[config.mk]
export PLATFORM = asap7
export DESIGN_NAME = weight_load_ctrl
export DESIGN_NICKNAME = d
export VERILOG_FILES = /design/src/rtl/zynet_pkg.sv /design/src/rtl/load_addr_counter.sv /design/src/rtl/weight_load_ctrl.sv
export SDC_FILE = /design/constraint.sdc
export NUM_CORES = 1
export LEC_CHECK = 0
export BUFFER_PORTS_ARGS = -buffer_cell BUFx4_ASAP7_75t_R
export CORE_MARGIN = 1
export CORE_UTILIZATION = 55
export CORNER = TC
export CTS_BUF_LIST = BUFx4_ASAP7_75t_R BUFx8_ASAP7_75t_R BUFx16f_ASAP7_75t_R
export DETAILED_ROUTE_END_ITERATION = 10
export GPL_TIMING_DRIVEN = 0
export PLACE_DENSITY = 0.92
export SETUP_SLACK_MARGIN = 20.0
export SYNTH_ARGS = -nofsm -noshare
export SYNTH_HDL_FRONTEND = slang
export SYNTH_SLANG_ARGS = --single-unit
[constraint.sdc]
# times in ps, capacitances in fF
create_clock -name clk_i -period 380 [get_ports clk_i]
set_clock_uncertainty 5 [all_clocks]
set_input_delay 19 -clock clk_i [delete_from_list [all_inputs] [get_ports clk_i]]
set_output_delay 19 -clock clk_i [all_outputs]
set_load 5 [all_outputs]
[src/rtl/zynet_pkg.sv]
// Shared constants and types for the zynet parameter-load path: field widths,
// per-layer RAM geometry, layer enum, load FSM state encoding and write-address payload.
package zynet_pkg;

  localparam int unsigned MEM_WORD_SIZE     = 21;
  localparam int unsigned LAYER_SELECT_BITS = 2;
  localparam int unsigned RAM_SELECT_BITS   = 8;
  localparam int unsigned RAM_ADDRESS_BITS  = 9;
  localparam int unsigned W_ADDR_BITS       = LAYER_SELECT_BITS + RAM_SELECT_BITS + RAM_ADDRESS_BITS;

  localparam int unsigned N_LAYERS = 4;
  localparam int unsigned N_RAMS_TBL [N_LAYERS] = '{256, 256, 4, 10};
  localparam int unsigned DEPTH_TBL  [N_LAYERS] = '{33, 257, 256, 257};

  typedef enum logic [LAYER_SELECT_BITS-1:0] {
    L_CONV0,
    L_FC0,
    L_BN0,
    L_FC1
  } layer_e;

  typedef logic [1:0] load_state_t;
  localparam load_state_t ST_IDLE  = 2'd0;
  localparam load_state_t ST_LOAD  = 2'd1;
  localparam load_state_t ST_CHECK = 2'd2;
  localparam load_state_t ST_DONE  = 2'd3;

  typedef struct packed {
    logic [LAYER_SELECT_BITS-1:0] layer;
    logic [RAM_SELECT_BITS-1:0]   ram;
    logic [RAM_ADDRESS_BITS-1:0]  addr;
  } w_addr_t;

endpackage

[src/rtl/load_addr_counter.sv]
// Nested addr/ram/layer counter walking every parameter RAM word in load order;
// limits are selected by the current layer and last_o flags the final word.
module load_addr_counter
  import zynet_pkg::*;
#(
  parameter int unsigned N_RAMS_L0 = N_RAMS_TBL[0],
  parameter int unsigned N_RAMS_L1 = N_RAMS_TBL[1],
  parameter int unsigned N_RAMS_L2 = N_RAMS_TBL[2],
  parameter int unsigned N_RAMS_L3 = N_RAMS_TBL[3],
  parameter int unsigned DEPTH_L0  = DEPTH_TBL[0],
  parameter int unsigned DEPTH_L1  = DEPTH_TBL[1],
  parameter int unsigned DEPTH_L2  = DEPTH_TBL[2],
  parameter int unsigned DEPTH_L3  = DEPTH_TBL[3]
) (
  input  logic                         clk_i,
  input  logic                         reset_i,
  input  logic                         clear_i,
  input  logic                         step_i,
  output logic [LAYER_SELECT_BITS-1:0] layer_o,
  output logic [RAM_SELECT_BITS-1:0]   ram_o,
  output logic [RAM_ADDRESS_BITS-1:0]  addr_o,
  output logic                         last_o
);

  logic [LAYER_SELECT_BITS-1:0] layer_q, layer_d;
  logic [RAM_SELECT_BITS-1:0]   ram_q, ram_d;
  logic [RAM_ADDRESS_BITS-1:0]  addr_q, addr_d;
  logic [RAM_SELECT_BITS-1:0]   ram_max_c;
  logic [RAM_ADDRESS_BITS-1:0]  addr_max_c;
  logic                         last_layer_c;

  // Per-layer wrap limits
  always_comb begin
    ram_max_c  = RAM_SELECT_BITS'(N_RAMS_L0 - 1);
    addr_max_c = RAM_ADDRESS_BITS'(DEPTH_L0 - 1);
    case (layer_e'(layer_q))
      L_FC0: begin
        ram_max_c  = RAM_SELECT_BITS'(N_RAMS_L1 - 1);
        addr_max_c = RAM_ADDRESS_BITS'(DEPTH_L1 - 1);
      end
      L_BN0: begin
        ram_max_c  = RAM_SELECT_BITS'(N_RAMS_L2 - 1);
        addr_max_c = RAM_ADDRESS_BITS'(DEPTH_L2 - 1);
      end
      L_FC1: begin
        ram_max_c  = RAM_SELECT_BITS'(N_RAMS_L3 - 1);
        addr_max_c = RAM_ADDRESS_BITS'(DEPTH_L3 - 1);
      end
      default: ;
    endcase
  end

  assign last_layer_c = (layer_e'(layer_q) == L_FC1);
  assign last_o       = last_layer_c && (ram_q == ram_max_c) && (addr_q == addr_max_c);

  always_comb begin
    layer_d = layer_q;
    ram_d   = ram_q;
    addr_d  = addr_q;
    if (clear_i) begin
      layer_d = '0;
      ram_d   = '0;
      addr_d  = '0;
    end else if (step_i) begin
      if (addr_q == addr_max_c) begin
        addr_d = '0;
        if (ram_q == ram_max_c) begin
          ram_d   = '0;
          layer_d = last_layer_c ? '0 : layer_q + LAYER_SELECT_BITS'(1);
        end else begin
          ram_d = ram_q + RAM_SELECT_BITS'(1);
        end
      end else begin
        addr_d = addr_q + RAM_ADDRESS_BITS'(1);
      end
    end
  end

  always_ff @(posedge clk_i) begin
    if (reset_i) begin
      layer_q <= '0;
      ram_q   <= '0;
      addr_q  <= '0;
    end else begin
      layer_q <= layer_d;
      ram_q   <= ram_d;
      addr_q  <= addr_d;
    end
  end

  assign layer_o = layer_q;
  assign ram_o   = ram_q;
  assign addr_o  = addr_q;

endmodule

[src/rtl/weight_load_ctrl.sv]
// One-shot loader streaming every layer parameter RAM word onto the {layer,ram,addr} write bus
// and gating net start until loaded. WLOAD_CHECKSUM_EN adds a trailing checksum word check.
module weight_load_ctrl
  import zynet_pkg::*;
#(
  parameter int unsigned N_RAMS_L0 = N_RAMS_TBL[0],
  parameter int unsigned N_RAMS_L1 = N_RAMS_TBL[1],
  parameter int unsigned N_RAMS_L2 = N_RAMS_TBL[2],
  parameter int unsigned N_RAMS_L3 = N_RAMS_TBL[3],
  parameter int unsigned DEPTH_L0  = DEPTH_TBL[0],
  parameter int unsigned DEPTH_L1  = DEPTH_TBL[1],
  parameter int unsigned DEPTH_L2  = DEPTH_TBL[2],
  parameter int unsigned DEPTH_L3  = DEPTH_TBL[3]
) (
  input  logic                     clk_i,
  input  logic                     reset_i,
  input  logic                     load_start_i,
  input  logic [MEM_WORD_SIZE-1:0] data_i,
  input  logic                     valid_i,
  output logic                     ready_o,
  output logic                     w_en_o,
  output logic [W_ADDR_BITS-1:0]   w_addr_o,
  output logic [MEM_WORD_SIZE-1:0] w_data_o,
  input  logic                     net_start_i,
  output logic                     net_start_o,
  output logic                     busy_o,
  output logic                     loaded_o,
  output logic                     err_o
);

  load_state_t              state_q, state_d;
  logic                     loaded_q, loaded_d;
  logic                     w_en_q, w_en_d;
  w_addr_t                  w_addr_q, w_addr_d;
  logic [MEM_WORD_SIZE-1:0] w_data_q, w_data_d;

  logic                         xfer_c, step_c, clear_c, last_c;
  logic [LAYER_SELECT_BITS-1:0] layer_c;
  logic [RAM_SELECT_BITS-1:0]   ram_c;
  logic [RAM_ADDRESS_BITS-1:0]  addr_c;

`ifdef WLOAD_CHECKSUM_EN
  logic [MEM_WORD_SIZE-1:0] sum_q, sum_d;
  logic                     err_q, err_d;
  logic                     sum_ok_c;
`endif

  assign ready_o = (state_q == ST_LOAD) || (state_q == ST_CHECK);
  assign busy_o  = ready_o;
  assign xfer_c  = valid_i && ready_o;
  assign step_c  = xfer_c && (state_q == ST_LOAD);
  assign clear_c = load_start_i && ((state_q == ST_IDLE) || (state_q == ST_DONE));

  load_addr_counter #(
    .N_RAMS_L0(N_RAMS_L0), .N_RAMS_L1(N_RAMS_L1), .N_RAMS_L2(N_RAMS_L2), .N_RAMS_L3(N_RAMS_L3),
    .DEPTH_L0 (DEPTH_L0),  .DEPTH_L1 (DEPTH_L1),  .DEPTH_L2 (DEPTH_L2),  .DEPTH_L3 (DEPTH_L3)
  ) u_addr_cnt (
    .clk_i   (clk_i),
    .reset_i (reset_i),
    .clear_i (clear_c),
    .step_i  (step_c),
    .layer_o (layer_c),
    .ram_o   (ram_c),
    .addr_o  (addr_c),
    .last_o  (last_c)
  );

`ifdef WLOAD_CHECKSUM_EN
  // Running sum of accepted parameter words; error stays set until the next load or reset
  assign sum_ok_c = (data_i == sum_q);

  always_comb begin
    sum_d = sum_q;
    err_d = err_q;
    if (clear_c) begin
      sum_d = '0;
      err_d = 1'b0;
    end else if (step_c) begin
      sum_d = sum_q + data_i;
    end else if (xfer_c && (state_q == ST_CHECK) && !sum_ok_c) begin
      err_d = 1'b1;
    end
  end

  always_ff @(posedge clk_i) begin
    if (reset_i) begin
      sum_q <= '0;
      err_q <= 1'b0;
    end else begin
      sum_q <= sum_d;
      err_q <= err_d;
    end
  end

  assign err_o = err_q;
`else
  assign err_o = 1'b0;
`endif

  always_comb begin
    state_d  = state_q;
    loaded_d = loaded_q;
    w_en_d   = 1'b0;
    w_addr_d = w_addr_q;
    w_data_d = w_data_q;
    if (step_c) begin
      w_en_d   = 1'b1;
      w_addr_d = '{layer: layer_c, ram: ram_c, addr: addr_c};
      w_data_d = data_i;
    end
    case (state_q)
      ST_IDLE: if (load_start_i) state_d = ST_LOAD;
      ST_LOAD: begin
        if (step_c && last_c) begin
`ifdef WLOAD_CHECKSUM_EN
          state_d  = ST_CHECK;
`else
          state_d  = ST_DONE;
          loaded_d = 1'b1;
`endif
        end
      end
`ifdef WLOAD_CHECKSUM_EN
      ST_CHECK: begin
        if (xfer_c) begin
          state_d  = ST_DONE;
          loaded_d = sum_ok_c;
        end
      end
`endif
      ST_DONE: begin
        if (load_start_i) begin
          state_d  = ST_LOAD;
          loaded_d = 1'b0;
        end
      end
      default: state_d = ST_IDLE;
    endcase
  end

  always_ff @(posedge clk_i) begin
    if (reset_i) begin
      state_q  <= ST_IDLE;
      loaded_q <= 1'b0;
      w_en_q   <= 1'b0;
      w_addr_q <= '0;
      w_data_q <= '0;
    end else begin
      state_q  <= state_d;
      loaded_q <= loaded_d;
      w_en_q   <= w_en_d;
      w_addr_q <= w_addr_d;
      w_data_q <= w_data_d;
    end
  end

  assign w_en_o      = w_en_q;
  assign w_addr_o    = w_addr_q;
  assign w_data_o    = w_data_q;
  assign loaded_o    = loaded_q;
  assign net_start_o = net_start_i && loaded_q;

endmodule

==> flow_summary.json, run 1 <==
{
  "crit_cells": 6,
  "timing.final.ws_setup_ps": 61.4,
  "grt_overflow_total": 0,
  "post_cts_resized": 0,
  "worstSetupStartpointType": "flop",
  "cp_slowest_stage_delay_ps": 76,
  "syn_inst": 330,
  "postCtsSetupRepairBufs": 0,
  "cts_tree": "done",
  "hold_violations": 0,
  "place_congestion": 0.546,
  "drc": 0,
  "yosysTopAreaCellShare_pct": 43.3,
  "grt_usage_pct": 9.46,
  "setup_tns_ps": 0,
  "cp.arrival_ps": 364,
  "yosys.area_share.simple_pct": 24.8,
  "r2r_end": "loaded_o",
  "grt_max_degree": 12,
  "nFillCells": 335,
  "rows": 32,
  "routed_wl_um": 878,
  "layout_min_cycle_time_ps": 319,
  "synth_flop_cell": "DFFHQNx1",
  "hp-class": "in -> reg",
  "initial_utilization_pct": 56.1,
  "worst-path-max-fanout": 7,
  "drive_gt1_share_pct": 43.7,
  "crit_buf_inv": 2,
  "synthXorXnorAreaFrac_pct": 1.93,
  "worst_hold_path.num_cells": 4,
  "slowest_stage": "DFFHQNx1",
  "drv_slew": 0,
  "drt_iter0_markers": 173,
  "m3WireLength_um": 424,
  "vias": 3328,
  "grt_pass1_vias": 3035,
  "clock_sinks": 63,
  "firstDrtPassIters": 4,
  "synth_seq_cells": 63,
  "status": "complete, no violations",
  "power_density_nw_per_um2": 8090,
  "vias_per_cell": 6.89,
  "r2r.worst_path.cells": 6,
  "antenna_cells": 0,
  "leakagePower_uw": 0.0520,
  "port-buffer-count": 69,
  "synth_async_sr_flop_share_pct": 0,
  "synth_top_area_cell": "DFFHQNx1",
  "ff2ff_setup_slack_ps": 61,
  "grt_pass1_wl_um": 1390,
  "syn_avg_cell_area_um2": 0.129,
  "drv_cap": 0,
  "die_h_um": 10.8,
  "yosysWarnings": 1,
  "io-pin-count": 72,
  "nNetsFinal": 440,
  "tightest_slew_ps": 62.0,
  "post-dp-hpwl_um": 672,
  "clk_pin_slew_ps": 22,
  "area_growth_syn_to_layout_pct": 26.0,
  "core_region_area_um2": 75.6,
  "synth.distinct_cells": 35,
  "r2r-start": "u_addr_cnt.layer_o[0]",
  "cts_buffer_depth": 2,
  "period_share_pct": 83.8,
  "synth_compound_area_share_pct": 19.7,
  "cts.htree.levels": 3,
  "criticalPathCategory": "reg -> reg",
  "cts-root-buf": "BUFx4",
  "die_x_um": 10.8,
  "synth_comb_area_leader": "simple AND/OR/NAND/NOR gates",
  "insertion_delay_ps": 63,
  "worst_hold_path.endpoint": "state_q[1]",
  "crit_required_ps": 426,
  "dpl_worst_slack_ps": 81.6,
  "rsz0062_at_grt": "false",
  "ctsHoldBuffers": 4,
  "worstPathCellList": "INVx1 -> OR4x1 -> AO32x1 -> OR5x1 -> AOI21x1 -> BUFx2",
  "max_freq_ghz": 3.14,
  "setup_viol": 0,
  "synth_nets": 356,
  "syn-cell-area_um2": 42.4,
  "synthTopCellsByCount": "DFFHQNx1, INVx1, OA211x2, OR3x1, BUFx2",
  "ir_drop_uv": 2530,
  "relSlewSlack_pct": 80.6,
  "die_area_um2": 116,
  "cts_buffers": 9,
  "cp_top_family": "simple AND/OR/NAND/NOR gates",
  "hp-start": "load_start_i",
  "ys_seq_area_share_pct": 43.3,
  "avgRoutedWirePerCell_um": 1.82,
  "synth_fa_ha_area_share_pct": 0,
  "m4_length_um": 109,
  "synth_most_common_cell": "DFFHQNx1",
  "drt-m2-wl_um": 307,
  "critPathCaptureType": "flop",
  "ant_nets": 0,
  "synthTopCellsByArea": "DFFHQNx1, OA211x2, OR3x1"
}
[layout by cell type (no fill, tap or decap), types with 2 or more instances in the layout]
cell type,instances
OA211x2,40
BUFx6f,2
AND2x2,8
NAND2x1,16
INVx1,55
OA21x2,4
AND3x1,15
INVx3,2
OR5x1,4
OAI21x1,3
XNOR2x2,2
DFFHQNx1,63
OR3x1,40
BUFx4,79
XOR2x2,2
BUFx2,25
AND5x1,4
OR4x1,7
NOR2x1,7
AO21x1,9
AO31x2,2
OR2x2,6
AOI21x1,6
[where the power goes]
part / internal, µW / switching [µW] / total [µW]
clock network: 77.8 / 74.2 / 152
logic: 33.9 / 38.1 / 72.1
registers: 206 / 2.52 / 208
[flip-flops by register name (all words and copies together) (netlist names)]
signal and flops:
w_en_o 1, w_data_o 21, u_addr_cnt.addr_o 9, loaded_o 1, u_addr_cnt.ram_o 8, w_addr_o 19
u_addr_cnt.layer_o 2, state_q 2
[how the worst max path moves through the flow]
| stage | start | end | slack, ps |
|---|---|---|---|
| after CTS | u_addr_cnt.layer_o[0] | loaded_o | 67 |
| after global routing | u_addr_cnt.ram_o[5] | loaded_o | 59 |
| after global placement | u_addr_cnt.ram_o[5] | loaded_o | 86 |
| after detailed placement | u_addr_cnt.layer_o[0] | state_q[1] | 82 |
| final | u_addr_cnt.layer_o[0] | loaded_o | 61 |
| after floorplan | u_addr_cnt.ram_o[4] | loaded_o | 95 |
[layer usage]
metal / vias up / GRT usage, % / part of all wire (%)
M1: 1299 / - / -
M2: 1720 / 20.5 / 35
M3: 254 / 18.9 / 48
M4: 55 / 3.67 / 12
M5: 0 / 3.15 / 4.2
M6: 0 / 0 / 0
M7: - / 0 / 0
[metrics by stage]
step	std cells	total power, µW	instance area, µm²	utilization (%)	hold slack, ps
6_report	483	432	53.4	70.7	3.19
3_5_place_dp	463	288	51.3	67.9	41.4
5_1_grt	483	442	53.4	70.7	3.34
4_1_cts	483	433	53.4	70.7	2.77
2_1_floorplan	330	262	42.4	-	26.8
3_3_place_gp	463	287	51.3	67.9	41.2
[final cells by class]
class / instances / area, µm² / area share, %
multi-input combinational: 187 / 19.7 / 36.8
sequential: 63 / 18.4 / 34.4
timing repair buffer: 73 / 7.33 / 13.7
inverter: 55 / 2.41 / 4.50
buffer: 24 / 1.91 / 3.57
tap: 64 / 1.87 / 3.49
clock buffer: 12 / 1.52 / 2.84
clock inverter: 4 / 0.306 / 0.573
tie: 1 / 0.0437 / 0.0819
[tightest hold or removal path, stage by stage]
cell and delay, ps:
BUFx2 13, BUFx4 25, OR3x1 18, AOI21x1 9
[logic make-up (layout without fill, tap and decap cells)]
kind of cell	after synthesis	after routing
AO/OA/AOI/OAI	69	69
XOR/XNOR	5	5
buffers and inverters	79	168
flip-flops	63	63
other	1	1
AND/OR/NAND/NOR	113	113
Power figures use the tool's default switching activity.
==> inputs of run 2 (changes only) <==
clock period = 300 ps   (was 380 ps; I/O delays follow)
==> flow_summary.json, run 2 (synthesis gave the netlist of run 1 again) <==
{
  "status": "complete, no violations",
  "period_share_pct": 92.9,
  "worstSetupStartpointType": "flop",
  "r2r-start": "u_addr_cnt.ram_o[2]",
  "grt_usage_pct": 10.2,
  "rows": 32,
  "vias_per_cell": 7.03,
  "port-buffer-count": 69,
  "insertion_delay_ps": 62,
  "power_density_nw_per_um2": 10100,
  "cts_tree": "done",
  "cp.arrival_ps": 323,
  "critPathCaptureType": "flop",
  "cts-root-buf": "BUFx4",
  "layout_min_cycle_time_ps": 279,
  "criticalPathCategory": "reg -> reg",
  "grt_overflow_total": 0,
  "post-dp-hpwl_um": 684,
  "grt_max_degree": 11,
  "die_area_um2": 116,
  "cp_slowest_stage_delay_ps": 54,
  "drv_slew": 0,
  "layout_commonest_cell": "BUFx4",
  "die_x_um": 10.8,
  "rsz0062_at_grt": "true",
  "clock_sinks": 63,
  "relSlewSlack_pct": 81.4,
  "crit_required_ps": 344,
  "cts_buffers": 9,
  "final_area_um2": 54.5,
  "ir_drop_uv": 3070,
  "setup_viol": 0,
  "drt_iter0_markers": 68,
  "slowest_stage": "DFFHQNx1",
  "final_util_pct": 72.2,
  "tightest_slew_ps": 59.6,
  "grt_pass1_wl_um": 1480,
  "largest_reg_flops": 21,
  "power.total_uw": 550,
  "place_congestion": 0.559,
  "path_common_cell": "OR4x1",
  "worst-path-max-fanout": 4,
  "drc": 0,
  "die_h_um": 10.8,
  "antenna_cells": 0,
  "area_growth_syn_to_layout_pct": 28.6,
  "hp-class": "in -> reg",
  "hold_violations": 0,
  "core_region_area_um2": 75.6,
  "layout_common_cells": "BUFx4, DFFHQNx1, INVx1, OA211x2, OR3x1",
  "crit_path_start": "u_addr_cnt.ram_o[2]",
  "routed_wl_um": 941,
  "cts_buffer_depth": 2,
  "worstPathCellList": "BUFx6f -> OR4x1 -> OR4x1 -> AO32x1 -> OR5x1 -> AOI21x1",
  "dpl_cell_area_um2": 51.3,
  "firstDrtPassIters": 2,
  "avgRoutedWirePerCell_um": 1.91,
  "cts.htree.levels": 3,
  "ant_nets": 0,
  "vias": 3468,
  "drv_cap": 0,
  "initial_utilization_pct": 56.1,
  "drive_gt1_share_pct": 45.7,
  "io-pin-count": 72,
  "grt_pass1_vias": 3187,
  "leakagePower_uw": 0.0547,
  "hp-start": "data_i[2]",
  "max_freq_ghz": 3.59,
  "setup_tns_ps": 0,
  "fin_hold_ws_ps": 3.90,
  "clk_pin_slew_ps": 21,
  "nNetsFinal": 451
}
## run 2: cell types whose count changed in the layout (fill, tap and decap cells not counted)
cell / change
BUFx3: +8
BUFx6f: +2
DFFHQNx1: -2
DFFHQNx2: +2
BUFx2: +1
BUFx8: +1
INVx1: -1
INVx2: +1
INVx3: -1
INVx5: -1
## run 2: area by class of cell
type,count,area [µm²]
clock inverters,2,0.131
clock buffers,13,1.69
plain buffers,24,1.97
inverters,55,2.42
multi-input cells,187,19.7
flip-flops and latches,63,18.4
fillers,347,21.0
repair buffers,84,8.34
tie cells,1,0.0437
well taps,64,1.87
## run 2: timing repair
item | CTS | global route
setup endpoints to repair | 6 | 4
hold buffers | 5 | 0
hold endpoints to repair | 5 | 0
setup buffers | 8 | 2
gates resized for setup | 3 | 1
pin swaps | 4 | 6
## run 2: power breakdown
group | switching, µW | leakage [µW] | internal [µW]
Clock | 87.0 | 0.00231 | 106
Sequential | 3.16 | 0.0141 | 261
Combinational | 49.1 | 0.0383 | 43.5
## run 2: routing by layer
metal,global-route usage (%),vias up,routed length [µm]
M4,3.81,47,121
M3,20.6,249,459
M1,-,1320,-
M6,0,0,0
M5,4.30,0,44
M7,0,-,0
M2,21.1,1852,315
## run 2: final timing paths
path,end,slack (ps),cells past startpoint
max reg2reg,loaded_o,21,6
max,loaded_o,21,6
min,w_data_o[2],4,3
min reg2reg,loaded_o,66,2
## run 2: stage by stage
step	setup WS [ps]	std cells
5_1_grt	18.1	493
3_5_place_dp	3.68	463
4_1_cts	21.2	491
2_1_floorplan	23.4	330
3_3_place_gp	8.26	463
6_report	21.2	493
## run 2: worst max-delay path: cells and delay by family (launching register included)
family                 cells  cell delay, ps
buffers and inverters      1              23
AOI/OAI and AO/OA          2              56
and+or+nand+nor            3             127
DFF                        1              54
==> inputs of run 3 (changes only) <==
PLACE_DENSITY = 0.91   (was 0.92)
SYNTH_HIERARCHICAL = 1   (was unset)
SYNTH_MINIMUM_KEEP_SIZE = 0   (was unset)
TNS_END_PERCENT = 100   (was unset)
==> flow_summary.json, run 3 <==
{
  "core_region_area_um2": 84.8,
  "initial_utilization_pct": 55.8,
  "synth_flop_cell": "DFFHQNx1",
  "synthTopCellsByArea": "DFFHQNx1, AND5x1, NOR2x1",
  "ant_nets": 0,
  "die_h_um": 11.3,
  "nNetsFinal": 550,
  "synthTopCellsByCount": "INVx1, DFFHQNx1, NOR2x1, AND5x1, AO21x2",
  "drv_slew": 0,
  "syn_inst": 384,
  "power_density_nw_per_um2": 8700,
  "cts_buffer_depth": 2,
  "period_share_pct": 105,
  "nFillCells": 329,
  "layout_commonest_cell": "BUFx4",
  "place_congestion": 0.525,
  "ff2ff_setup_slack_ps": -16,
  "criticalPathCategory": "reg -> reg",
  "tightest_slew_ps": 59.5,
  "drc": 0,
  "failed_checks": "negative setup slack",
  "final_util_pct": 75.5,
  "port-buffer-count": 70,
  "drt_iter0_markers": 88,
  "insertion_delay_ps": 63,
  "yosysWarnings": 33,
  "grt_usage_pct": 10.9,
  "antenna_cells": 0,
  "die_x_um": 11.3,
  "area_growth_syn_to_layout_pct": 35.2,
  "hp-class": "in -> reg",
  "relSlewSlack_pct": 81.4,
  "grt_pass1_wl_um": 1800,
  "vias_per_cell": 6.88,
  "syn_avg_cell_area_um2": 0.123,
  "drive_gt1_share_pct": 47.1,
  "grt_overflow_total": 0,
  "grt_pass1_vias": 3851,
  "ys_seq_area_share_pct": 38.8,
  "ir_drop_uv": 3870,
  "rsz0062_at_grt": "true",
  "status": "complete, but fails checks",
  "cp.arrival_ps": 361,
  "synth.distinct_cells": 39,
  "cts-root-buf": "BUFx4",
  "cts_tree": "done",
  "hold_violations": 0,
  "critPathCaptureType": "flop",
  "crit_required_ps": 345,
  "synth_async_sr_flop_share_pct": 0,
  "leakagePower_uw": 0.0700,
  "io-pin-count": 72,
  "timing.final.ws_setup_ps": -16.1,
  "cts_buffers": 9,
  "drv_cap": 0,
  "max_freq_ghz": 3.16,
  "multiInputGateArea_um2": 22.8,
  "clk_pin_slew_ps": 23,
  "avgRoutedWirePerCell_um": 1.90,
  "cts.htree.levels": 3,
  "worstSetupStartpointType": "flop",
  "layout_common_cells": "BUFx4, INVx1, DFFHQNx1, BUFx2, NOR2x1",
  "firstDrtPassIters": 3,
  "largest_reg_flops": 21,
  "clock_sinks": 63,
  "worst-path-max-fanout": 4,
  "dpl_worst_slack_ps": -75.7,
  "syn-cell-area_um2": 47.3,
  "synth_top_area_cell": "DFFHQNx1",
  "vias": 4106,
  "grt_max_degree": 12,
  "synth_seq_cells": 63,
  "synth_nets": 410,
  "setup_viol": 15,
  "rows": 34,
  "routed_wl_um": 1130,
  "die_area_um2": 127,
  "post-dp-hpwl_um": 717,
  "synth_most_common_cell": "INVx1",
  "layout_min_cycle_time_ps": 316,
  "seqCellArea_um2": 18.4,
  "yosysTopAreaCellShare_pct": 38.8
}
## run 3: cell count changes after synthesis, moves of 11 or more
cell / previous run / this run
NAND2x1: 16 / 5
NOR2x1: 7 / 46
INVx1: 55 / 68
AND5x1: 4 / 41
OA211x2: 40 / 2
OR3x1: 40 / 10
AO21x2: 0 / 39
## run 3: routing by layer
| metal | track usage, % | routed length [µm] |
|---|---|---|
| M7 | 0 | 0 |
| M6 | 0 | 0 |
| M4 | 3.75 | 124 |
| M3 | 23.1 | 578 |
| M2 | 22.9 | 389 |
| M5 | 3.15 | 40 |
## run 3: worst max-delay path, cell delays in order (launching register included)
cell and delay, ps:
DFFHQNx2 65, INVx3 10, OR3x2 36, BUFx6f 21, INVx6 9, INVx5 6, OR5x1 49, OR5x1 59
XNOR2x1 15, AND3x1 26
## run 3: worst paths after layout
path           startpoint              endpoint  depth (start not counted)
max            state_q[1]  u_addr_cnt/addr_o[8]                          9
min          load_start_i              loaded_o                          4
max reg2reg    state_q[1]  u_addr_cnt/addr_o[8]                          9
min reg2reg      loaded_o              loaded_o                          1
## run 3: repair_timing
item | in CTS | in global routing
hold buffers | 26 | 0
pin swaps | 6 | 9
endpoints found under the setup margin | 18 | 17
setup buffers | 28 | 4
gates cloned | 0 | 1
resized for setup | 3 | 9
endpoints found under the hold margin | 31 | 0
## run 3: cell type report
class / count / share of cell area [%]
Inverter: 73 / 5.35
Timing Repair Buffer: 129 / 19.2
Clock inverter: 3 / 0.273
Tie cell: 1 / 0.0684
Multi-Input combinational cell: 215 / 35.6
Sequential cell: 63 / 28.8
Tap cell: 68 / 3.10
Clock buffer: 13 / 3.10
Buffer: 32 / 4.56
## run 3: logic make-up after synthesis
kind of cell / share of synthesized area, %
AO/OA/AOI/OAI: 14.7
flip-flops: 38.8
other: 0.0924
XOR/XNOR: 2.06
buffers and inverters: 13.1
AND/OR/NAND/NOR: 31.3
## run 3: report_power, final
| group | internal [µW] | total, µW | switching (µW) |
|---|---|---|---|
| Clock | 129 | 226 | 96.4 |
| Combinational | 36.7 | 74.6 | 37.8 |
| Sequential | 253 | 256 | 3.20 |
| Total | 419 | 556 | 137 |
## run 3: through the flow
stage / instances / area, µm² / hold slack, ps / total power, µW / TNS (ps)
floorplan: 384 / 47.5 / 17.1 / 308 / -169
global placement: 522 / 56.6 / 42.7 / 329 / -285
detailed placement: 522 / 56.6 / 42.9 / 330 / -301
CTS: 592 / 63.2 / 5.54 / 553 / -16.9
global route: 597 / 64.0 / 3.19 / 568 / -174
finish: 597 / 64.0 / 6.15 / 556 / -95.9
